==> config.mk <==
export PLATFORM = asap7
export DESIGN_NAME = if_fetch_unit_flat
export DESIGN_NICKNAME = d
export VERILOG_FILES = /design/src/rtl/mips_pkg.sv /design/src/rtl/if_fetch_unit_if.sv /design/src/rtl/if_fetch_unit.sv /design/src/flat_wrapper.sv
export SDC_FILE = /design/constraint.sdc
export NUM_CORES = 1
export LEC_CHECK = 0
export BUFFER_PORTS_ARGS = -buffer_cell BUFx2_ASAP7_75t_R
export CAP_MARGIN = 25
export CORE_ASPECT_RATIO = 2
export CORE_MARGIN = 1
export CORE_UTILIZATION = 41
export CORNER = TC
export CTS_CLUSTER_SIZE = 12
export DETAILED_ROUTE_END_ITERATION = 8
export SYNTH_ARGS = -nofsm -noshare
export SYNTH_HDL_FRONTEND = slang
export SYNTH_SLANG_ARGS = --single-unit
==> constraint.sdc <==
# times in ps, capacitances in fF
create_clock -name clk -period 378 [get_ports clk]
set_input_delay 0 -clock clk [delete_from_list [all_inputs] [get_ports clk]]
set_output_delay 0 -clock clk [all_outputs]
set_load 5 [all_outputs]
==> src/rtl/mips_pkg.sv <==
// Shared definitions for the MIPS fetch stage: bubble encoding, PC step, FSM states.
// Pure declarations, no logic, no latency.
// Not applicable to backpressure; consumers apply their own handshakes.
package mips_pkg;

  // sll $0,$0,0 encodes as all zeros and is the canonical pipeline bubble
  localparam logic [31:0] NOP_INST = 32'h0000_0000;

  // Sequential fetch advances one 32-bit word
  localparam logic [31:0] PC_STEP = 32'd4;

  // REQ  : request outstanding at pc, waiting for memory
  // DRAIN: redirect pending, finishing the request already on the bus
  // HOLD : fetched word parked in the buffer while IF/ID is stalled
  typedef enum logic [1:0] {
    REQ   = 2'd0,
    DRAIN = 2'd1,
    HOLD  = 2'd2
  } fetch_state_t;

  // Sequential successor address; wraps silently at 2^32
  function automatic logic [31:0] next_pc(input logic [31:0] pc);
    return pc + PC_STEP;
  endfunction

endpackage

==> src/rtl/if_fetch_unit_if.sv <==
// Instruction-memory request bus between the fetch unit and instruction memory.
// Combinational bundle, no latency of its own.
// req/ready handshake: addr held while req=1 and ready=0; ready may rise in the request cycle.
interface if_fetch_unit_if;

  logic        imem_req;
  logic [31:0] imem_addr;
  logic        imem_ready;
  logic [31:0] imem_rdata;

  // Fetch unit side: issues the request, consumes the response
  modport master (
    output imem_req,
    output imem_addr,
    input  imem_ready,
    input  imem_rdata
  );

  // Memory side: observes the request, returns data with ready
  modport slave (
    input  imem_req,
    input  imem_addr,
    output imem_ready,
    output imem_rdata
  );

endinterface

==> src/rtl/if_fetch_unit.sv <==
// MIPS IF stage: owns the PC, fetches over the imem bus, feeds the IF/ID register.
// Latency: IF_ID_Inst appears in the cycle imem_ready rises (zero-bubble on same-cycle ready).
// Backpressure: hazard parks a returned word in a one-entry buffer and stops requesting until released.
module if_fetch_unit #(
  parameter logic [31:0] RESET_PC = 32'h0000_0000,
  parameter logic [31:0] NOP_INST = 32'h0000_0000
) (
  input  logic                    clk,
  input  logic                    reset,
  input  logic                    hazard,
  input  logic                    branch_taken,
  input  logic [31:0]             branch_target,
  if_fetch_unit_if.master         imem,
  output logic [31:0]             IF_ID_Inst,
  output logic [31:0]             IF_ID_NewPC
);

  import mips_pkg::*;

  fetch_state_t state_q, state_d;
  logic [31:0]  pc_q, pc_d;
  logic [31:0]  buf_inst_q, buf_inst_d;
  logic [31:0]  buf_newpc_q, buf_newpc_d;
  logic [31:0]  redir_pc_q, redir_pc_d;
  logic [31:0]  pc_plus4;

  assign pc_plus4 = next_pc(pc_q);

  // The address bus always reflects pc; pc only moves when a request completes
  // or while no request is outstanding, so the address is stable mid-request.
  assign imem.imem_addr = pc_q;

  // Next-state, PC update and IF/ID drive; priority is reset > branch > hazard > advance
  always_comb begin
    state_d         = state_q;
    pc_d            = pc_q;
    buf_inst_d      = buf_inst_q;
    buf_newpc_d     = buf_newpc_q;
    redir_pc_d      = redir_pc_q;
    imem.imem_req   = 1'b1;
    IF_ID_Inst      = NOP_INST;
    IF_ID_NewPC     = pc_plus4;

    case (state_q)
      REQ: begin
        if (imem.imem_ready) begin
          if (branch_taken) begin
            // Wrong-path word: drop it and restart at the target
            pc_d = branch_target;
          end else if (!hazard) begin
            IF_ID_Inst  = imem.imem_rdata;
            IF_ID_NewPC = pc_plus4;
            pc_d        = pc_plus4;
          end else begin
            // IF/ID is frozen: park the word so it is presented exactly once later
            buf_inst_d  = imem.imem_rdata;
            buf_newpc_d = pc_plus4;
            pc_d        = pc_plus4;
            state_d     = HOLD;
          end
        end else if (branch_taken) begin
          // Cannot retarget a live request; remember the target and let it finish
          redir_pc_d = branch_target;
          state_d    = DRAIN;
        end
      end

      DRAIN: begin
        if (imem.imem_ready) begin
          // Youngest redirect wins, including one arriving with the final ready
          pc_d    = branch_taken ? branch_target : redir_pc_q;
          state_d = REQ;
        end else if (branch_taken) begin
          redir_pc_d = branch_target;
        end
      end

      HOLD: begin
        imem.imem_req = 1'b0;
        if (branch_taken) begin
          // Buffered word is on the wrong path; pc already points past it
          pc_d    = branch_target;
          state_d = REQ;
        end else begin
          IF_ID_Inst  = buf_inst_q;
          IF_ID_NewPC = buf_newpc_q;
          if (!hazard) begin
            // IF/ID takes the buffer on this edge; resume at the following word
            state_d = REQ;
          end
        end
      end

      default: begin
        state_d = REQ;
      end
    endcase

    // Reset abandons any transaction; a same-cycle ready must not reach IF/ID
    if (reset) begin
      imem.imem_req = 1'b1;
      IF_ID_Inst    = NOP_INST;
      IF_ID_NewPC   = pc_plus4;
    end
  end

  // State, PC and buffer registers with synchronous reset
  always_ff @(posedge clk) begin
    if (reset) begin
      state_q     <= REQ;
      pc_q        <= RESET_PC;
      buf_inst_q  <= 32'h0000_0000;
      buf_newpc_q <= 32'h0000_0000;
      redir_pc_q  <= 32'h0000_0000;
    end else begin
      state_q     <= state_d;
      pc_q        <= pc_d;
      buf_inst_q  <= buf_inst_d;
      buf_newpc_q <= buf_newpc_d;
      redir_pc_q  <= redir_pc_d;
    end
  end

endmodule
==> src/flat_wrapper.sv <==
// flat-port wrapper written by rule: the top's interface ports become plain ports
module if_fetch_unit_flat import mips_pkg::*;
#(
  parameter logic [31:0] RESET_PC = 32'h0000_0000,
  parameter logic [31:0] NOP_INST = 32'h0000_0000
)
  (clk, reset, hazard, branch_taken, branch_target, IF_ID_Inst, IF_ID_NewPC, imem_imem_req, imem_imem_addr, imem_imem_ready, imem_imem_rdata);
  if_fetch_unit_if imem_i ();
  input  logic clk;
  input  logic reset;
  input  logic hazard;
  input  logic branch_taken;
  input  logic [31:0] branch_target;
  output logic [31:0] IF_ID_Inst;
  output logic [31:0] IF_ID_NewPC;
  output wire logic [$bits(imem_i.imem_req)-1:0] imem_imem_req;
  output wire logic [$bits(imem_i.imem_addr)-1:0] imem_imem_addr;
  input wire logic [$bits(imem_i.imem_ready)-1:0] imem_imem_ready;
  input wire logic [$bits(imem_i.imem_rdata)-1:0] imem_imem_rdata;
  assign imem_imem_req = imem_i.imem_req;
  assign imem_imem_addr = imem_i.imem_addr;
  assign imem_i.imem_ready = imem_imem_ready;
  assign imem_i.imem_rdata = imem_imem_rdata;
  if_fetch_unit #(.RESET_PC(RESET_PC), .NOP_INST(NOP_INST)) u_core (.clk(clk), .reset(reset), .hazard(hazard), .branch_taken(branch_taken), .branch_target(branch_target), .imem(imem_i), .IF_ID_Inst(IF_ID_Inst), .IF_ID_NewPC(IF_ID_NewPC));
endmodule
==> impl_metrics.prom, run 1 <==
# TYPE chip_impl_metric gauge
chip_impl_metric{name="clkLatencyLatePin",unit="ps"} 82
chip_impl_metric{name="wl",unit="um"} 3000
chip_impl_metric{name="io_pins",unit=""} 166
chip_impl_metric{name="worst_ir_drop_vdd",unit="V"} 0.00392
chip_impl_metric{name="synthSimpleGateAreaFrac",unit=""} 0.215
chip_impl_metric{name="share_of_the_synthesized_area_in_compound_gates_ao_oa_aoi_oai",unit=""} 0.335
chip_impl_metric{name="yosys.area_share.xor_xnor",unit=""} 0.0312
chip_impl_metric{name="postSynth.asyncResetShare",unit=""} 0
chip_impl_info{name="startpoint_type_of_the_worst_setup_path",value="flop"} 1
chip_impl_metric{name="cts.sinks",unit=""} 130
chip_impl_metric{name="final.fill_count",unit=""} 1571
chip_impl_info{name="grt_setup_unrepaired",value="yes"} 1
chip_impl_metric{name="slew_viol_final",unit=""} 0
chip_impl_metric{name="ys_ff_latch",unit=""} 130
chip_impl_metric{name="routedWlPerCell",unit="um"} 2.08
chip_impl_metric{name="detailroute.via_count",unit=""} 9767
chip_impl_metric{name="vias_per_cell",unit=""} 6.77
chip_impl_metric{name="cts_made_buffers",unit=""} 17
chip_impl_info{name="min_path_type",value="input pin to flop"} 1
chip_impl_metric{name="wire_length_of_the_first_global_routing_pass",unit="um"} 4700
chip_impl_metric{name="final_design_area_no_fill",unit="um^2"} 153
chip_impl_metric{name="yosysTopAreaCellShare",unit=""} 0.331
chip_impl_metric{name="synth_cell_type_count",unit=""} 35
chip_impl_metric{name="worst_clock_skew",unit="ps"} 8.68
chip_impl_metric{name="design.die.area",unit="um^2"} 354
chip_impl_metric{name="layout_cell_share_with_drive_strength_beyond_1",unit=""} 0.498
chip_impl_metric{name="synth.cell_area",unit="um^2"} 114
chip_impl_metric{name="drt-pass1-iter-count",unit=""} 4
chip_impl_info{name="synth_comb_area_leader",value="compound AO/OA/AOI/OAI gates"} 1
chip_impl_metric{name="power_density",unit="nW/um^2"} 8990
chip_impl_metric{name="initialDrtViolationCount",unit=""} 256
chip_impl_info{name="clk_root_buffer_cell",value="BUFx8"} 1
chip_impl_metric{name="synth_area_per_cell",unit="um^2"} 0.125
chip_impl_metric{name="globalRouteTotalUtil",unit=""} 0.104
chip_impl_metric{name="final.setup.worst_slack",unit="ps"} -18.7
chip_impl_metric{name="synthesis.yosys.warnings",unit=""} 1
chip_impl_metric{name="fmax",unit="MHz"} 2520
chip_impl_metric{name="final_period_util",unit=""} 1.05
chip_impl_metric{name="drtAntennaViolNets",unit=""} 0
chip_impl_metric{name="fp.coreArea",unit="um^2"} 277
chip_impl_metric{name="layout.nets",unit=""} 1324
chip_impl_metric{name="fp.dieH",unit="um"} 25.6
chip_impl_metric{name="total_negative_slack_for_setup_checks",unit="ps"} -161
chip_impl_metric{name="report.final.setup_viol",unit=""} 14
chip_impl_metric{name="power.static_leakage",unit="nW"} 142
chip_impl_metric{name="initial_util",unit=""} 0.414
chip_impl_metric{name="place_congestion",unit=""} 0.604
chip_impl_metric{name="cap_viol_max_count",unit=""} 0
chip_impl_metric{name="port_buffers",unit=""} 165
chip_impl_metric{name="critical_path_arrival",unit="ps"} 397
chip_impl_metric{name="critical_path.max_fanout",unit=""} 5
chip_impl_metric{name="synth_fp_nets",unit=""} 981
chip_impl_metric{name="period_minus_slack",unit="ps"} 397
chip_impl_metric{name="synth-seq-area-share",unit=""} 0.331
chip_impl_metric{name="first_global_vias",unit=""} 9219
chip_impl_info{name="violations",value="setup timing"} 1
chip_impl_info{name="cts_tree",value="done"} 1
chip_impl_metric{name="placed_cell_area",unit="um^2"} 129
chip_impl_metric{name="required",unit="ps"} 378
chip_impl_metric{name="globalRoute.totalOverflow",unit=""} 0
chip_impl_metric{name="hpwl_after_detailed_placement",unit="um"} 2130
chip_impl_metric{name="insertedDiodeCount",unit=""} 0
chip_impl_metric{name="clockBufferDepth",unit=""} 2
chip_impl_metric{name="die-width",unit="um"} 13.8
chip_impl_metric{name="finalHoldViolations",unit=""} 0
chip_impl_metric{name="clk_pin_slew_worst_paths",unit="ps"} 12
chip_impl_metric{name="relSlewSlack",unit=""} 0.438
chip_impl_metric{name="rows",unit=""} 87
chip_impl_metric{name="synthesized_area_fraction_occupied_by_adder_cells",unit=""} 0
chip_impl_metric{name="synth_cells",unit=""} 912
chip_impl_info{name="outcome",value="finished with violations"} 1
chip_impl_metric{name="timing_worst_slew_pin_value",unit="ps"} 180
chip_impl_info{name="critPathKind",value="flop to primary output"} 1
chip_impl_metric{name="htree_levels",unit=""} 4
chip_impl_info{name="synth_top_cells_by_area",value="DFFHQNx1, OA211x2, NAND2x1, OAI21x1, BUFx2"} 1
chip_impl_info{name="post-synth-top-area-cell",value="DFFHQNx1"} 1
chip_impl_metric{name="grt_start_max_net_pins",unit=""} 65
chip_impl_metric{name="drcViolationCount",unit=""} 0
chip_impl_info{name="end_kind",value="primary output"} 1
chip_impl_info{name="dominantRegCellSynth",value="DFFHQNx1"} 1
chip_impl_metric{name="area_growth_from_synthesis_to_final_layout",unit="%"} 34.2
==> cells by family after synthesis <==
family	Yosys count
AO/OA/AOI/OAI	320
flip-flops	130
buffers and inverters	169
AND/OR/NAND/NOR	271
XOR/XNOR	22
==> cell type report <==
type                            count  area, um^2  share of cell area
Clock buffer                       29        7.64              0.0498
Clock inverter                      3       0.219             0.00143
Inverter                           84        3.70              0.0241
Multi-Input combinational cell    613        67.1               0.437
Sequential cell                   130        37.9               0.247
Tap cell                          174        5.07              0.0331
Timing Repair Buffer              409        31.8               0.208
==> per-stage QoR <==
stage | total power [W] | cells | hold WS (ps) | setup WS [ps] | utilization
detailed placement | 0.000732 | 1204 | 27.9 | 40.5 | 0.467
floorplan | 0.000666 | 912 | 2.77 | 40.0 | -
CTS | 0.00138 | 1436 | 0.151 | -19.6 | 0.553
global route | 0.00141 | 1442 | 1.55 | -28.7 | 0.555
global placement | 0.000732 | 1204 | 27.6 | 45.1 | 0.467
finish | 0.00138 | 1442 | 2.02 | -18.7 | 0.555
==> synthesized netlist by cell type, types with 3 or more instances <==
library cell,n
OAI21x1,64
OR4x1,11
AO21x1,46
AOI22x1,3
AND3x1,9
XNOR2x1,3
AOI221x1,16
NOR2x1,48
AND2x2,10
OR3x1,34
AOI211x1,5
BUFx3,3
OR5x1,3
BUFx2,81
DFFHQNx1,130
OR2x2,41
AO22x1,40
AO221x1,6
NAND2x1,104
OA21x2,17
INVx1,84
OA211x2,88
XNOR2x2,17
AOI21x1,3
NOR3x1,4
AO32x1,28
==> metal layers <==
metal,global-route usage,routed length (um)
M5,0.0336,113
M2,0.224,1150
M7,0,0
M4,0.0285,204
M6,0,0
M3,0.218,1530
==> cells in the final DEF (no fill, tap or decap), types with 11 or more instances in the layout <==
master and n:
AO21x1 46, AO22x1 40, AO32x1 28, AOI221x1 16
BUFx16f 16, BUFx2 324, BUFx3 72, BUFx6f 11
DFFHQNx1 130, INVx1 82, NAND2x1 103, NOR2x1 48
OA211x2 88, OA21x2 17, OAI21x1 64, OR2x2 40
OR3x1 32, XNOR2x2 17
==> report_power, final <==
group          switching [W]  total [W]  internal, W
Clock               0.000192   0.000616     0.000423
Sequential         0.0000205   0.000465     0.000445
Combinational       0.000159   0.000298     0.000138
==> sequential cells by signal, indices dropped and copies added (netlist names) <==
signal                 count
u_core.state_q             2
u_core.imem.imem_addr     32
u_core.buf_inst_q         32
u_core.buf_newpc_q        32
u_core.redir_pc_q         32
==> critical path: stages (launching register included) <==
cell	delay (ps)
DFFHQNx1	52
OR5x1	56
OR4x2	62
OR3x1	44
OR2x2	31
XNOR2x1	24
AO21x1	23
BUFx3	23
==> worst paths after layout <==
kind / end / slack, ps / start / cells after the start
max reg2reg: u_core.imem.imem_addr[20] / 13 / u_core.imem.imem_addr[6] / 9
min reg2reg: u_core.buf_newpc_q[20] / 63 / u_core.buf_newpc_q[20] / 2
min: u_core.imem.imem_addr[19] / 2 / branch_target[19] / 5
max: IF_ID_NewPC[21] / -19 / u_core.imem.imem_addr[6] / 7
==> what timing repair did <==
action,CTS,global route
setup buffers,25,6
setup endpoints to repair,25,23
hold endpoints to repair,96,0
resized for setup,28,4
pin swaps,23,11
hold buffers,175,0
Note: power is estimated with default switching activity, not from simulation.
==> run 2, diff against run 1 <==
--- a/config.mk
+++ b/config.mk
@@ -5,6 +5,7 @@
 export SDC_FILE = /design/constraint.sdc
 export NUM_CORES = 1
 export LEC_CHECK = 0
+export ABC_AREA = 1
 export BUFFER_PORTS_ARGS = -buffer_cell BUFx2_ASAP7_75t_R
 export CAP_MARGIN = 25
 export CORE_ASPECT_RATIO = 2
==> impl_metrics.prom, run 2 <==
# TYPE chip_impl_metric gauge
chip_impl_metric{name="post-layout-total-power",unit="W"} 0.00138
chip_impl_info{name="outcome",value="complete, no violations"} 1
chip_impl_metric{name="power.static_leakage",unit="nW"} 150
chip_impl_metric{name="grt_start_max_net_pins",unit=""} 63
chip_impl_metric{name="wl_m3",unit="um"} 1670
chip_impl_metric{name="routedWlPerCell",unit="um"} 2.01
chip_impl_metric{name="clk_pin_slew_worst_paths",unit="ps"} 12
chip_impl_info{name="critPathKind",value="flop to primary output"} 1
chip_impl_metric{name="place_ws",unit="ps"} 69.8
chip_impl_info{name="grt_setup_unrepaired",value="no"} 1
chip_impl_metric{name="fp.dieH",unit="um"} 26.4
chip_impl_metric{name="insertedDiodeCount",unit=""} 0
chip_impl_metric{name="first_global_vias",unit=""} 10052
chip_impl_metric{name="synth_cells",unit=""} 1026
chip_impl_info{name="post_synth_most_frequent_cells",value="DFFHQNx1, INVx1, OA21x2"} 1
chip_impl_metric{name="design.die.area",unit="um^2"} 374
chip_impl_metric{name="cts_made_buffers",unit=""} 17
chip_impl_metric{name="synth.cell_area",unit="um^2"} 122
chip_impl_metric{name="wl",unit="um"} 3240
chip_impl_info{name="synth.most_common_cell",value="DFFHQNx1"} 1
chip_impl_metric{name="io_pins",unit=""} 166
chip_impl_metric{name="worst_clock_skew",unit="ps"} 9.33
chip_impl_metric{name="final.setup.worst_slack",unit="ps"} 9.93
chip_impl_metric{name="relSlewSlack",unit=""} 0.557
chip_impl_metric{name="drtAntennaViolNets",unit=""} 0
chip_impl_info{name="startpoint_type_of_the_worst_setup_path",value="flop"} 1
chip_impl_metric{name="wl_m2",unit="um"} 1230
chip_impl_metric{name="drcViolationCount",unit=""} 0
chip_impl_metric{name="drt-pass1-iter-count",unit=""} 4
chip_impl_metric{name="cap_viol_max_count",unit=""} 0
chip_impl_metric{name="synth_area_per_cell",unit="um^2"} 0.119
chip_impl_metric{name="reg2reg_slack",unit="ps"} 52
chip_impl_metric{name="vias_per_cell",unit=""} 6.62
chip_impl_metric{name="critical_path_arrival",unit="ps"} 368
chip_impl_metric{name="clkLatencyLatePin",unit="ps"} 82
chip_impl_metric{name="synth-seq-area-share",unit=""} 0.312
chip_impl_metric{name="wire_length_of_the_first_global_routing_pass",unit="um"} 5090
chip_impl_metric{name="globalRoute.totalOverflow",unit=""} 0
chip_impl_metric{name="timing_worst_slew_pin_value",unit="ps"} 142
chip_impl_metric{name="synth_fp_nets",unit=""} 1095
chip_impl_metric{name="layout.nets",unit=""} 1494
chip_impl_info{name="clk_root_buffer_cell",value="BUFx8"} 1
chip_impl_metric{name="report.final.setup_viol",unit=""} 0
chip_impl_metric{name="detailroute.via_count",unit=""} 10688
chip_impl_metric{name="placed_cell_area",unit="um^2"} 135
chip_impl_metric{name="port_buffers",unit=""} 165
chip_impl_info{name="end_kind",value="primary output"} 1
chip_impl_metric{name="final_period_util",unit=""} 0.974
chip_impl_metric{name="initial_util",unit=""} 0.417
chip_impl_info{name="post-synth-top-area-cell",value="DFFHQNx1"} 1
chip_impl_metric{name="postSynth.asyncResetShare",unit=""} 0
chip_impl_metric{name="cts.sinks",unit=""} 130
chip_impl_metric{name="place_congestion",unit=""} 0.576
chip_impl_metric{name="clockBufferDepth",unit=""} 2
chip_impl_metric{name="finalHoldViolations",unit=""} 0
chip_impl_metric{name="synth_cell_type_count",unit=""} 29
chip_impl_metric{name="power_density",unit="nW/um^2"} 8510
chip_impl_metric{name="slew_viol_final",unit=""} 0
chip_impl_metric{name="synthesis.yosys.warnings",unit=""} 1
chip_impl_metric{name="initialDrtViolationCount",unit=""} 207
chip_impl_info{name="min_path_type",value="input pin to flop"} 1
chip_impl_metric{name="total_negative_slack_for_setup_checks",unit="ps"} 0
chip_impl_metric{name="final_design_area_no_fill",unit="um^2"} 163
chip_impl_metric{name="required",unit="ps"} 378
chip_impl_metric{name="final.hold.worst_slack",unit="ps"} 1.39
chip_impl_metric{name="area_growth_from_synthesis_to_final_layout",unit="%"} 33.7
chip_impl_metric{name="rows",unit=""} 89
chip_impl_metric{name="die-width",unit="um"} 14.2
chip_impl_metric{name="layout_cell_share_with_drive_strength_beyond_1",unit=""} 0.518
chip_impl_info{name="layout.cells.most_common_list",value="BUFx2, INVx1, DFFHQNx1"} 1
chip_impl_metric{name="period_minus_slack",unit="ps"} 368
chip_impl_metric{name="hpwl_after_detailed_placement",unit="um"} 2200
chip_impl_metric{name="fmax",unit="MHz"} 2720
chip_impl_info{name="synth_top_cells_by_area",value="DFFHQNx1, OA21x2, AOI21x1, AO21x1, NAND2x1"} 1
chip_impl_metric{name="critical_path.max_fanout",unit=""} 36
chip_impl_info{name="dominantRegCellSynth",value="DFFHQNx1"} 1
chip_impl_metric{name="worst_ir_drop_vdd",unit="V"} 0.00297
chip_impl_info{name="cts_tree",value="done"} 1
chip_impl_metric{name="fp.coreArea",unit="um^2"} 292
chip_impl_metric{name="globalRouteTotalUtil",unit=""} 0.106
chip_impl_info{name="maxUsedRoutingLayer",value="M5"} 1
chip_impl_info{name="most_frequent_standard_cell_in_the_layout_excluding_fill_and_tap_cells",value="BUFx2"} 1
chip_impl_metric{name="dr_wl_m4",unit="um"} 255
chip_impl_metric{name="ys_ff_latch",unit=""} 130
chip_impl_metric{name="htree_levels",unit=""} 4
chip_impl_metric{name="yosysTopAreaCellShare",unit=""} 0.312
-- run 2: changes by cell type after synthesis, sizes merged, moves of 41 or more --
cell,previous run,this run
OA21,17,106
AOI21,3,79
INV,84,133
OA211,88,40
AO21,47,93
AND2,10,52
AO22,42,0
OR2,41,0
-- run 2: final cells by class --
class | instances | area, um^2
inverter | 133 | 6.02
sequential | 130 | 38.0
clock inverter | 6 | 0.481
tap | 178 | 5.19
multi-input combinational | 683 | 71.8
timing repair buffer | 460 | 34.6
fill | 1646 | 129
clock buffer | 25 | 6.55
-- run 2: stage by stage --
step	util	cells
after floorplan	-	1026
after global placement	0.463	1310
after detailed placement	0.463	1310
after CTS	0.554	1610
after global routing	0.557	1615
final	0.557	1615
-- run 2: worst paths after layout --
kind | to | cells past startpoint | from
max reg2reg | u_core.imem.imem_addr[16] | 8 | u_core.state_q[1]
min | u_core.imem.imem_addr[26] | 6 | branch_target[26]
max | IF_ID_Inst[13] | 7 | u_core.state_q[1]
min reg2reg | u_core.buf_newpc_q[16] | 2 | u_core.buf_newpc_q[16]
-- run 2: worst max-delay path, stage by stage, from the launching register on --
cell and delay [ps]:
DFFHQNx1 68, INVx2 20, NAND2x1 28, NOR2x1 22, AND2x2 29, BUFx4f 33
AO32x1 46, BUFx2 29
-- run 2: kinds of logic after synthesis --
kind of cell	after synthesis	synth area share
flops	130	0.312
compound gates	412	0.373
xor+xnor	10	0.0132
simple gates	261	0.202
buf+inv	213	0.101
-- run 2: what timing repair did --
item | 4_1_cts | 5_1_grt
setup buffers | 6 | 5
resized for setup | 3 | 12
setup endpoints to repair | 9 | 51
hold buffers | 263 | 0
endpoints found under the hold margin | 98 | 0
pin swaps | 4 | 0
-- run 2: power by group --
part / switching [W] / total, W / internal (W)
registers: 0.0000260 / 0.000477 / 0.000451
logic: 0.000187 / 0.000349 / 0.000162
clock network: 0.000193 / 0.000559 / 0.000366
total: 0.000406 / 0.00138 / 0.000978
-- run 2: metal layers --
| layer | up-vias | global-route usage |
|---|---|---|
| M1 | 4285 | - |
| M2 | 5790 | 0.232 |
| M3 | 527 | 0.226 |
| M4 | 86 | 0.0278 |
| M5 | 0 | 0.0288 |
| M6 | 0 | 0 |
| M7 | - | 0 |
==> run 3, diff against run 2 <==
--- a/config.mk
+++ b/config.mk
@@ -10,10 +10,11 @@
 export CAP_MARGIN = 25
 export CORE_ASPECT_RATIO = 2
 export CORE_MARGIN = 1
-export CORE_UTILIZATION = 41
+export CORE_UTILIZATION = 58
 export CORNER = TC
 export CTS_CLUSTER_SIZE = 12
 export DETAILED_ROUTE_END_ITERATION = 8
+export PLACE_DENSITY = 0.83
 export SYNTH_ARGS = -nofsm -noshare
 export SYNTH_HDL_FRONTEND = slang
 export SYNTH_SLANG_ARGS = --single-unit
==> impl_metrics.prom, run 3 (synthesized netlist as in run 2, its figures left out) <==
# TYPE chip_impl_metric gauge
chip_impl_metric{name="place.detailed.instances",unit=""} 1279
chip_impl_metric{name="final.hold.worst_slack",unit="ps"} 3.70
chip_impl_info{name="layout.cells.most_common_list",value="BUFx2, INVx1, DFFHQNx1"} 1
chip_impl_metric{name="fp.dieH",unit="um"} 22.5
chip_impl_info{name="min_path_type",value="input pin to flop"} 1
chip_impl_metric{name="drt-pass1-iter-count",unit=""} 4
chip_impl_metric{name="timing_worst_slew_pin_value",unit="ps"} 129
chip_impl_metric{name="global_route.usage.m2",unit=""} 0.270
chip_impl_metric{name="power.static_leakage",unit="nW"} 151
chip_impl_metric{name="required",unit="ps"} 378
chip_impl_metric{name="first_global_vias",unit=""} 10182
chip_impl_metric{name="port_buffers",unit=""} 165
chip_impl_metric{name="cap_viol_max_count",unit=""} 0
chip_impl_metric{name="worst_clock_skew",unit="ps"} 4.70
chip_impl_metric{name="htree_levels",unit=""} 4
chip_impl_metric{name="cts_made_buffers",unit=""} 17
chip_impl_metric{name="initial_util",unit=""} 0.589
chip_impl_metric{name="layout_cell_share_with_drive_strength_beyond_1",unit=""} 0.529
chip_impl_metric{name="grt_use_m4",unit=""} 0.0310
chip_impl_metric{name="routedWlPerCell",unit="um"} 1.93
chip_impl_metric{name="place_ws",unit="ps"} 71.6
chip_impl_metric{name="slew_viol_final",unit=""} 0
chip_impl_info{name="worst_path_dominant_cell_family",value="simple AND/OR/NAND/NOR gates"} 1
chip_impl_metric{name="cts.sinks",unit=""} 130
chip_impl_info{name="grt_setup_unrepaired",value="yes"} 1
chip_impl_info{name="most_frequent_standard_cell_in_the_layout_excluding_fill_and_tap_cells",value="BUFx2"} 1
chip_impl_metric{name="power_density",unit="nW/um^2"} 7870
chip_impl_metric{name="wire_length_of_the_first_global_routing_pass",unit="um"} 4810
chip_impl_metric{name="timing.critical_path.slowest_cell_delay",unit="ps"} 70
chip_impl_metric{name="utilization",unit=""} 0.789
chip_impl_metric{name="final.fill_count",unit=""} 955
chip_impl_info{name="crit_path_cell_trace",value="NOR2x1 -> NAND2x1 -> NOR2x1 -> NAND2x2 -> BUFx3 -> OAI21x1 -> AND2x2 -> AOI21x1 -> BUFx3"} 1
chip_impl_metric{name="drtAntennaViolNets",unit=""} 0
chip_impl_info{name="outcome",value="complete, no violations"} 1
chip_impl_metric{name="rows",unit=""} 75
chip_impl_metric{name="fmax",unit="MHz"} 2700
chip_impl_metric{name="clk_pin_slew_worst_paths",unit="ps"} 14
chip_impl_metric{name="groute.layer.m3.usage",unit=""} 0.294
chip_impl_info{name="timing.critical_path.slowest_stage_cell",value="DFFHQNx1"} 1
chip_impl_metric{name="worst_ir_drop_vdd",unit="V"} 0.00493
chip_impl_metric{name="vias_per_cell",unit=""} 6.83
chip_impl_metric{name="final.setup.worst_slack",unit="ps"} 7.00
chip_impl_info{name="startpoint_type_of_the_worst_setup_path",value="flop"} 1
chip_impl_metric{name="finalHoldViolations",unit=""} 0
chip_impl_metric{name="io_pins",unit=""} 166
chip_impl_metric{name="globalRoute.totalOverflow",unit=""} 0
chip_impl_metric{name="final_period_util",unit=""} 0.981
chip_impl_metric{name="wl",unit="um"} 3120
chip_impl_metric{name="finalNonFillerCells",unit=""} 1619
chip_impl_metric{name="clkLatencyLatePin",unit="ps"} 85
chip_impl_metric{name="layout.nets",unit=""} 1527
chip_impl_metric{name="place_congestion",unit=""} 0.612
chip_impl_metric{name="area_growth_from_synthesis_to_final_layout",unit="%"} 34.0
chip_impl_info{name="clk_root_buffer_cell",value="BUFx4"} 1
chip_impl_metric{name="initialDrtViolationCount",unit=""} 221
chip_impl_metric{name="report.final.setup_viol",unit=""} 0
chip_impl_metric{name="insertedDiodeCount",unit=""} 0
chip_impl_metric{name="drcViolationCount",unit=""} 0
chip_impl_metric{name="critical_path.max_fanout",unit=""} 7
chip_impl_info{name="cts_tree",value="done"} 1
chip_impl_info{name="top_usage_layer",value="M3"} 1
chip_impl_metric{name="detailroute.via_count",unit=""} 11052
chip_impl_info{name="critPathKind",value="flop to primary output"} 1
chip_impl_metric{name="clockBufferDepth",unit=""} 2
chip_impl_metric{name="critical_path_arrival",unit="ps"} 371
chip_impl_metric{name="die-width",unit="um"} 12.2
chip_impl_metric{name="grt_start_max_net_pins",unit=""} 74
chip_impl_metric{name="critical_path_buf_inv_count",unit=""} 2
chip_impl_metric{name="hpwl_after_detailed_placement",unit="um"} 2000
chip_impl_info{name="end_kind",value="primary output"} 1
chip_impl_metric{name="fp.coreArea",unit="um^2"} 207
chip_impl_metric{name="period_minus_slack",unit="ps"} 371
chip_impl_metric{name="globalRouteTotalUtil",unit=""} 0.133
chip_impl_metric{name="design.die.area",unit="um^2"} 275
chip_impl_metric{name="total_negative_slack_for_setup_checks",unit="ps"} 0
chip_impl_metric{name="relSlewSlack",unit=""} 0.598
## run 3: cell types whose count changed in the layout (fill, tap and decap cells not counted), moves of 2 or more
| cell | change |
|---|---|
| BUFx4f | +2 |
| BUFx24 | +2 |
| BUFx2 | +24 |
| BUFx3 | +10 |
| BUFx10 | +14 |
| INVx3 | -5 |
| BUFx4 | +2 |
| BUFx16f | -16 |
## run 3: per-stage QoR
stage                     total power (W)  instance area, um^2
after floorplan                  0.000716                  122
after global placement           0.000772                  134
after detailed placement         0.000774                  134
after CTS                         0.00127                  160
after global routing              0.00131                  163
final                             0.00128                  163
## run 3: power by group
part	switching [W]	leakage, nW	internal, W
sequential	0.0000262	29.5	0.000449
clock	0.000160	8.03	0.000294
combinational	0.000188	113	0.000167
## run 3: repair_timing
item | CTS | global route
setup endpoints to repair | 21 | 56
gates cloned | 0 | 0
endpoints found under the hold margin | 98 | 25
resized for setup | 8 | 17
hold buffers | 264 | 25
pin swaps | 4 | 14
setup buffers | 7 | 14
## run 3: routing by layer
layer  wire (um)  part of all wire  up-vias
M1             -                 -     4350
M2          1020              0.33     5847
M3          1700              0.54      739
M4           293             0.094      116
M5           117             0.037        0
M6             0                 0        0
M7             0                 0        -
## run 3: cell type report
| type | instances | area, um^2 | area share |
|---|---|---|---|
| multi-input combinational | 683 | 71.9 | 0.441 |
| sequential | 130 | 38.0 | 0.233 |
| timing repair buffer | 493 | 37.3 | 0.229 |
| inverter | 133 | 6.02 | 0.0369 |
| clock buffer | 30 | 5.53 | 0.0339 |
| tap | 150 | 4.37 | 0.0268 |
## run 3: worst paths after layout
| kind | from | to | slack (ps) | cells past startpoint |
|---|---|---|---|---|
| setup / recovery | u_core.imem.imem_addr[14] | IF_ID_NewPC[31] | 7 | 9 |
| hold / removal | branch_target[29] | u_core.redir_pc_q[29] | 4 | 5 |
| setup reg to reg | u_core.state_q[1] | u_core.state_q[0] | 37 | 10 |
| hold reg to reg | u_core.buf_newpc_q[26] | u_core.buf_newpc_q[26] | 66 | 2 |
## run 3: worst register-to-register path: cells and delay by family, from the launching register on
kind | cells | stage delay [ps]
and+or+nand+nor | 4 | 88
buffers and inverters | 5 | 134
DFF | 1 | 68
AOI/OAI and AO/OA | 1 | 38
